[src/rtl/rr_req_pkg.sv]
// Shared types, default parameters and counter-width helpers for the
// round-robin requester bank.
package rr_req_pkg;

  // Default configuration; N must match the width of the arbiter it drives.
  localparam int DEF_N        = 4;
  localparam int DEF_BEAT_LEN = 4;
  localparam int DEF_MAX_PEND = 7;
  localparam int DEF_TIMEOUT  = 16;

  // Per-channel protocol state.
  typedef enum logic [1:0] {
    ST_IDLE = 2'd0,  // no request on the line
    ST_REQ  = 2'd1,  // request raised, waiting for grant
    ST_OWN  = 2'd2,  // granted, emitting beats
    ST_GAP  = 2'd3   // forced one-cycle request drop so the arbiter rotates
  } ch_state_e;

  // Pending counter must hold 0..max_pend inclusive.
  function automatic int pend_w(input int max_pend);
    return $clog2(max_pend + 1);
  endfunction

  // Beat counter holds 0..beat_len-1; never narrower than one bit.
  function automatic int beat_w(input int beat_len);
    return (beat_len <= 1) ? 1 : $clog2(beat_len);
  endfunction

  // Wait counter saturates at timeout, so it must hold 0..timeout.
  function automatic int wait_w(input int timeout);
    return (timeout < 1) ? 1 : $clog2(timeout + 1);
  endfunction

endpackage

[src/rtl/rr_req_channel.sv]
// One requester channel: request FSM, pending-job counter, beat counter and,
// when RR_REQ_TIMEOUT_EN is defined, a saturating starvation wait counter.
// All outputs are decoded from flops only; no input reaches an output
// combinationally.
module rr_req_channel
  import rr_req_pkg::*;
#(
  parameter int BEAT_LEN = DEF_BEAT_LEN,
  parameter int MAX_PEND = DEF_MAX_PEND,
  parameter int TIMEOUT  = DEF_TIMEOUT
) (
  input  logic clk,
  input  logic reset,
  input  logic job_push,
  input  logic grant,
  output logic req,
  output logic beat,
  output logic done,
  output logic pend_full,
  output logic overflow,
  output logic err_lost,
  output logic starve
);

  localparam int PW = pend_w(MAX_PEND);
  localparam int BW = beat_w(BEAT_LEN);

  localparam logic [PW-1:0] PEND_MAX  = PW'(MAX_PEND);
  localparam logic [PW-1:0] PEND_ONE  = PW'(1);
  localparam logic [BW-1:0] BEAT_LAST = BW'(BEAT_LEN - 1);
  localparam logic [BW-1:0] BEAT_ONE  = BW'(1);

  ch_state_e       state_q, state_d;
  logic [BW-1:0]   beat_cnt_q, beat_cnt_d;
  logic [PW-1:0]   pend_q, pend_d;
  logic            err_lost_q, err_lost_d;
  logic            overflow_q, overflow_d;
  logic            complete;   // last beat of a job is being retired this cycle

  // Request protocol: next state, beat counter, grant-loss detection.
  // NOTE: every signal written here gets a default before the case so no
  // path leaves it unassigned; otherwise synthesis would infer a latch.
  always_comb begin
    state_d    = state_q;
    beat_cnt_d = beat_cnt_q;
    err_lost_d = err_lost_q;
    complete   = 1'b0;
    unique case (state_q)
      ST_IDLE: begin
        if (pend_q != '0) state_d = ST_REQ;
      end
      ST_REQ: begin
        // Burst starts at beat 0 whether this is a fresh job or a retry.
        if (grant) begin
          state_d    = ST_OWN;
          beat_cnt_d = '0;
        end
      end
      ST_OWN: begin
        if (beat_cnt_q == BEAT_LAST) begin
          // Last beat retires the job even if the arbiter has already let go.
          complete   = 1'b1;
          state_d    = ST_GAP;
          beat_cnt_d = '0;
        end else if (!grant) begin
          // Arbiter withdrew mid-burst: keep the job and ask again.
          err_lost_d = 1'b1;
          state_d    = ST_REQ;
          beat_cnt_d = '0;
        end else begin
          beat_cnt_d = beat_cnt_q + BEAT_ONE;
        end
      end
      ST_GAP: begin
        state_d = ST_IDLE;
      end
      default: begin
        state_d = ST_IDLE;
      end
    endcase
  end

  // Pending jobs: a push and a completion in the same cycle cancel out, so a
  // full channel can accept a push on its last beat without overflowing.
  always_comb begin
    pend_d     = pend_q;
    overflow_d = 1'b0;
    if (job_push && !complete) begin
      if (pend_q == PEND_MAX) overflow_d = 1'b1;
      else                    pend_d     = pend_q + PEND_ONE;
    end else if (complete && !job_push) begin
      pend_d = pend_q - PEND_ONE;
    end
  end

  // State registers; reset discards any in-flight job and all pending work.
  // NOTE: sequential state uses non-blocking assignments so every flop
  // samples the pre-edge value of every other flop.
  always_ff @(posedge clk or posedge reset) begin
    if (reset) begin
      state_q    <= ST_IDLE;
      beat_cnt_q <= '0;
      pend_q     <= '0;
      err_lost_q <= 1'b0;
      overflow_q <= 1'b0;
    end else begin
      state_q    <= state_d;
      beat_cnt_q <= beat_cnt_d;
      pend_q     <= pend_d;
      err_lost_q <= err_lost_d;
      overflow_q <= overflow_d;
    end
  end

  assign req       = (state_q == ST_REQ) || (state_q == ST_OWN);
  assign beat      = (state_q == ST_OWN);
  assign done      = (state_q == ST_OWN) && (beat_cnt_q == BEAT_LAST);
  assign pend_full = (pend_q == PEND_MAX);
  assign overflow  = overflow_q;
  assign err_lost  = err_lost_q;

`ifdef RR_REQ_TIMEOUT_EN
  localparam int WW = wait_w(TIMEOUT);
  localparam logic [WW-1:0] WAIT_MAX = WW'(TIMEOUT);
  localparam logic [WW-1:0] WAIT_ONE = WW'(1);

  logic [WW-1:0] wait_q, wait_d;
  logic          starve_q, starve_d;

  // Count unanswered request cycles, saturating at TIMEOUT; starvation sticks.
  always_comb begin
    wait_d   = wait_q;
    starve_d = starve_q;
    if (state_q == ST_REQ) begin
      if (grant)                  wait_d = '0;
      else if (wait_q != WAIT_MAX) wait_d = wait_q + WAIT_ONE;
      if (wait_d == WAIT_MAX) starve_d = 1'b1;
    end
  end

  // Wait counter and starvation flag registers.
  always_ff @(posedge clk or posedge reset) begin
    if (reset) begin
      wait_q   <= '0;
      starve_q <= 1'b0;
    end else begin
      wait_q   <= wait_d;
      starve_q <= starve_d;
    end
  end

  assign starve = starve_q;
`else
  // Without the timeout feature the flag is constant; TIMEOUT stays
  // referenced so both builds share one parameter list.
  logic unused_timeout;
  assign unused_timeout = |TIMEOUT;
  assign starve         = 1'b0;
`endif

endmodule

[src/rtl/rr_requester_bank.sv]
// Requester side of a 4-way round-robin arbiter: N independent channels, each
// turning pushed jobs into fixed-length grant bursts separated by a request
// drop. Optional starvation detection is enabled by RR_REQ_TIMEOUT_EN.
module rr_requester_bank
  import rr_req_pkg::*;
#(
  parameter int N        = DEF_N,
  parameter int BEAT_LEN = DEF_BEAT_LEN,
  parameter int MAX_PEND = DEF_MAX_PEND,
  parameter int TIMEOUT  = DEF_TIMEOUT
) (
  input  logic         clk,
  input  logic         reset,
  input  logic [N-1:0] job_push,
  input  logic [N-1:0] grant,
  output logic [N-1:0] req,
  output logic [N-1:0] beat,
  output logic [N-1:0] done,
  output logic [N-1:0] pend_full,
  output logic [N-1:0] overflow,
  output logic [N-1:0] err_lost,
  output logic [N-1:0] starve
);

  // One channel per arbiter port; bit i of every vector belongs to channel i.
  for (genvar i = 0; i < N; i++) begin : g_ch
    rr_req_channel #(
      .BEAT_LEN (BEAT_LEN),
      .MAX_PEND (MAX_PEND),
      .TIMEOUT  (TIMEOUT)
    ) u_ch (
      .clk       (clk),
      .reset     (reset),
      .job_push  (job_push[i]),
      .grant     (grant[i]),
      .req       (req[i]),
      .beat      (beat[i]),
      .done      (done[i]),
      .pend_full (pend_full[i]),
      .overflow  (overflow[i]),
      .err_lost  (err_lost[i]),
      .starve    (starve[i])
    );
  end

endmodule

[config.mk]
export PLATFORM = asap7
export DESIGN_NAME = rr_requester_bank
export DESIGN_NICKNAME = d
export VERILOG_FILES = /design/src/rtl/rr_req_pkg.sv /design/src/rtl/rr_req_channel.sv /design/src/rtl/rr_requester_bank.sv
export SDC_FILE = /design/constraint.sdc
export NUM_CORES = 1
export LEC_CHECK = 0
export ABC_AREA = 1
export BUFFER_PORTS_ARGS = -buffer_cell BUFx4_ASAP7_75t_R
export CORE_UTILIZATION = 30
export CORNER = WC
export CTS_BUF_LIST = BUFx4_ASAP7_75t_R BUFx8_ASAP7_75t_R
export DETAILED_ROUTE_END_ITERATION = 10
export MAX_ROUTING_LAYER = M5
export SLEW_MARGIN = 30
export SYNTH_ARGS = -nofsm -noshare
export SYNTH_HDL_FRONTEND = slang
export SYNTH_SLANG_ARGS = --single-unit
[constraint.sdc]
# times in ps, capacitances in fF
create_clock -name clk -period 620 [get_ports clk]
set_input_delay 124 -clock clk [delete_from_list [all_inputs] [get_ports clk]]
set_output_delay 124 -clock clk [all_outputs]
set_load 1 [all_outputs]
**Word level (Yosys, flattened, before mapping)**

Cells that the tools add are included.

- Input port bits: 10
- Output and inout bits: 28
- Word-level logic and storage cells: 196
- Flip-flop bits (word level): 36

- Reduce and logical (&&, ||, !) cells: 56
- Bitwise logic cells: 8
- Add/subtract/negate cells: 12
- Equal/unequal tests: 36
- Mux-type cells: 64

Operators by type and width:

| cell | number |
|---|---|
| $mux W2 | 28 |
| $mux W3 | 12 |
| $pmux W2 S4 | 4 |
| $eq A2 B2 Y1 const B | 12 |
| $reduce_and A3 Y1 | 8 |
| $mux W1 | 16 |
| $ne A2 B2 Y1 const B | 8 |
| $pmux W2 S2 | 4 |
| $reduce_and A2 Y1 | 8 |
| $reduce_bool A2 Y1 | 8 |
| $add A3 B1 Y3 const B | 4 |
| $eq A3 B3 Y1 const B | 4 |
| $logic_and A1 B1 Y1 | 12 |
| $ne A3 B3 Y1 const B | 4 |
| $reduce_bool A3 Y1 | 4 |
| $sub A3 B1 Y3 const B | 4 |
| $add A2 B1 Y2 const B | 4 |
| $eq A2 B1 Y1 const B | 4 |
| $logic_not A1 Y1 | 8 |
| $logic_not A2 Y1 | 4 |
| $ne A2 B1 Y1 const B | 4 |
| $not A1 Y1 | 8 |
| $logic_or A1 B1 Y1 | 4 |

**Depth between registers and ports, before layout**

- Depth after elaboration: 7
- Gate-level depth with buffers: 7
- Gate-level depth less buffers: 7

**Modules after synthesis**

Synthesis repeated with hierarchy kept, for this count alone.

- Cells, all modules: 252
- Area total of the unflattened synthesis: 33.592 sq um

Modules (own cells, without submodules):

| module | sequential area each (sq um) | area an instance (sq um) | instances | cells an instance |
|---|---|---|---|---|
| rr_req_channel | 3.412 | 8.398 | 4 | 63 |

**Worst setup path after synthesis**

OpenSTA, ideal clock, no wires.

- Path type: register to output
- From: reg g_ch[2].u_ch.state_q[0]
- To: out req[2]
- Required time: 496.0 ps
- Slack: 232.1 ps
- Arrival time: 263.9 ps
- Stages on the path, launching flop included: 6
- Buffers on the path: 1
- Cells stage by stage: DFFASRHQNx1 -> INVx1 -> NAND2x1 -> AND2x2 -> INVx1 -> BUFx2

- Cells in the longest elaborated chain, start to end: 2
- Elaborated cells between the ends (all ways): 3
- Classes of those cells: 2 x eq/ne; 1 x reduce/logical

RTL lines:

| what | RTL line | RTL |
|---|---|---|
| start, declared | rr_req_channel.sv:33 | `ch_state_e state_q, state_d;` |
| start signal, assigned | rr_req_channel.sv:107 | `state_q <= state_d;` |
| $eq A2 B1 Y1 / $eq A2 B2 Y1 (equally long branches) | rr_req_channel.sv:115 | `assign req = (state_q == ST_REQ) \|\| (state_q == ST_OWN);` |
| $logic_or A1 B1 Y1 (*) | rr_req_channel.sv:115 |  |
| end, declared | rr_requester_bank.sv:16 | `output logic [N-1:0] req,` |

Mark *: on every way between the ends. The rest lies on a longest branch, timed or not.

**Final worst setup path**

Ends and elaborated chain as after synthesis.

==> out/qor.yml <==
sta:
  worst_slack_ps: 118.7
  fin_crit_sh_pct: 80.85
  hold_viol: 0
  maxSlewViolCount: 0
  max_freq_ghz: 1.995
  setup_viol: 0
  fin_setup_tns_ps: 0
  whs_ps: 80.27
  relSlewSlack_pct: 47.88
  fin_skew_ps: 4.714
  worst_pin_slew_ps: 166.8
  rsz0062_at_grt: "false"
  min_period_ps: 501.3
placement:
  dp_hpwl_um: 406.6
  gp_congestion: 0.5220
  pre_cts_slack_ps: 210.1
  port_buffers: 33
synth:
  yosysUniqueCellTypes: 28
  synth.cell_area_sq_um: 33.61
  synth_warnings: 1
  synth-seq-area-share_pct: 40.61
  syn_inst: 257
  synth-seq-cells: 36
  avgSynthCellArea_sq_um: 0.1308
clock_tree:
  ctsHoldBuffers: 0
  post_cts_resized: 0
  cts_htree_levels: 2
  clockBufferDepth: 2
  clock_latency_ps: 80
  cts_tree: "built"
  cts_made_buffers: 5
  cts.sink_count: 36
  clk_pin_slew_ps: 36
  postCtsSetupBuffers: 0
  cts-root-buf: "BUFx4"
global_route:
  grt.overflow.total: 0
  grt_max_degree: 37
  grt_pass1_wl_um: 918
  grt_pass1_vias: 2089
  grt_use_total_pct: 5.548
worst_setup_path:
  path_cells: "INVx1 > NAND2x1 > AND2x2 > INVx1 > BUFx4"
  crit_path_top_delay_cell: "DFFASRHQNx1"
  crit_arrival_ps: 377
  crit_cells: 5
  cp.required_ps: 496
  r2r-start: "g_ch[3].u_ch.state_q[0]"
  crit_path_max_fanout: 4
  end_kind: "primary output"
  crit_type: "register to primary output"
  critPathBufInv: 3
  cp-startpoint: "g_ch[2].u_ch.state_q[0]"
  worstRegToRegCells: 7
  max_stage_delay_ps: 112
  start_kind: "register"
  crit_path_frequent_cell: "INVx1"
  cp_top_family: "flip-flops"
hold_path:
  hold_path.class: "primary input to register"
  whs_path_depth: 2
  min_from: "job_push[0]"
finish:
  multi_input_area_sq_um: 15.66
  area_growth_pct: 17.74
  nets: 317
  drive_gt1_share_pct: 27.27
  seq_area_sq_um: 13.65
  n_fill_cell: 532
  n_antenna_cell: 0
flow_run:
  drv_cap: 0
routing:
  viasPerCell: 5.214
  drt-pass1-iter-count: 3
  wl_m3_um: 254
  drtIter0Drc: 42
  drt-m2-wl_um: 206
  ant_nets: 0
  wl_per_cell_um: 1.349
  drc: 0
  routed-via-count: 2002
  wl_m4_um: 34
  wl_um: 518
die:
  die-height_um: 12.58
  die_area_sq_um: 158.4
  rows: 38
  start_util_pct: 31.11
  die_w_um: 12.58
  boundaryPins: 38
  core_sq_um: 108.0
pwr:
  vdd_drop_max_mv: 2.204
  p_per_area_nw_per_um2: 7438
  power_leakage_uw: 0.3908
run_status:
  outcome: "finished, final reports clean"
[final cells by class]
class                      instances  share of cell area (%)
tap                               76                   5.601
clock buffer                       5                   1.290
timing repair buffer              33                   8.511
clock inverter                     3                  0.5527
sequential                        36                   34.49
multi-input combinational        143                   39.57
inverter                          48                   5.564
tie                               40                   4.422
[cell families after synthesis]
group           count (synthesis)  synth area share [%]
xor+xnor                       12                 5.770
flops                          36                 40.61
compound gates                 44                 15.84
simple gates                   87                 24.99
buf+inv                        76                 12.54
other cells                     2                0.2603
[worst paths after layout]
path | to | slack, ps
worst min register to register | g_ch[0].u_ch.err_lost | 82
max in group asynchronous | g_ch[2].u_ch.overflow | 486
min in group asynchronous | g_ch[0].u_ch.state_q[1] | 90
worst max-delay path | req[2] | 119
worst max register to register | g_ch[3].u_ch.pend_q[2] | 242
worst min-delay path | g_ch[0].u_ch.overflow | 80
[layer usage]
layer,share of wire [%],track usage (%),vias up
M7,0,-,-
M6,0,-,0
M5,4.1,1.501,0
M4,6.6,1.677,27
M3,49,8.517,72
M2,40,9.140,1080
M1,-,-,823
[synthesized netlist by cell type]
library cell / count / area [sq um]
AOI21x1: 5 / 0.5832
OR3x1: 3 / 0.2624
INVx2: 2 / 0.1166
NAND3x1: 4 / 0.6415
AND2x2: 14 / 1.225
AND4x1: 1 / 0.1021
AO31x2: 4 / 0.9331
XNOR2x1: 1 / 0.1750
DFFASRHQNx1: 36 / 13.65
XOR2x2: 7 / 1.123
INVx1: 45 / 1.968
NOR2x1: 24 / 2.100
OR4x1: 3 / 0.3062
BUFx2: 28 / 2.041
OAI21x1: 18 / 2.100
OAI22x1: 2 / 0.2916
NOR2x2: 4 / 0.5832
INVx4: 1 / 0.08748
XNOR2x2: 4 / 0.6415
AND2x6: 2 / 0.3499
OR4x2: 1 / 0.1166
AO21x1: 11 / 0.9623
AOI22x1: 1 / 0.1458
TIEHIx1: 1 / 0.04374
NAND2x1: 26 / 2.274
AND3x1: 5 / 0.4374
OA21x2: 3 / 0.3062
TIELOx1: 1 / 0.04374
[cells in the final DEF, fill, tap and decap left out, types with 4 or more instances in the layout]
cell type,count
BUFx4,38
NOR2x2,4
INVx1,44
XOR2x2,7
AND3x1,5
AND2x2,14
NOR2x1,24
DFFASRHQNx1,36
TIELOx1,4
OAI21x1,18
AO31x2,4
AO21x1,11
NAND3x1,4
XNOR2x2,4
TIEHIx1,36
NAND2x1,26
AOI21x1,5
[state kept, by name (all words and copies together) (netlist names)]
register / flops
g_ch.u_ch.err_lost: 4
g_ch.u_ch.pend_q: 12
g_ch.u_ch.overflow: 4
g_ch.u_ch.beat_cnt_q: 8
g_ch.u_ch.state_q: 8
[stage by stage]
| stage | util [%] | instance area (sq um) | cells | power (uW) |
|---|---|---|---|---|
| 3_3_place_gp | 35.94 | 38.83 | 376 | 263.1 |
| 4_1_cts | 36.63 | 39.57 | 384 | 297.8 |
| 2_1_floorplan | - | 35.27 | 295 | 242.3 |
| 5_1_grt | 36.63 | 39.57 | 384 | 309.0 |
| 6_report | 36.63 | 39.57 | 384 | 294.3 |
| 3_5_place_dp | 35.95 | 38.84 | 376 | 264.7 |
[report_power, final]
group          internal, uW  switching [uW]
combinational          81.8            74.0
clock                  12.9            19.4
sequential             82.5            23.3
Power figures use the tool's default switching activity.
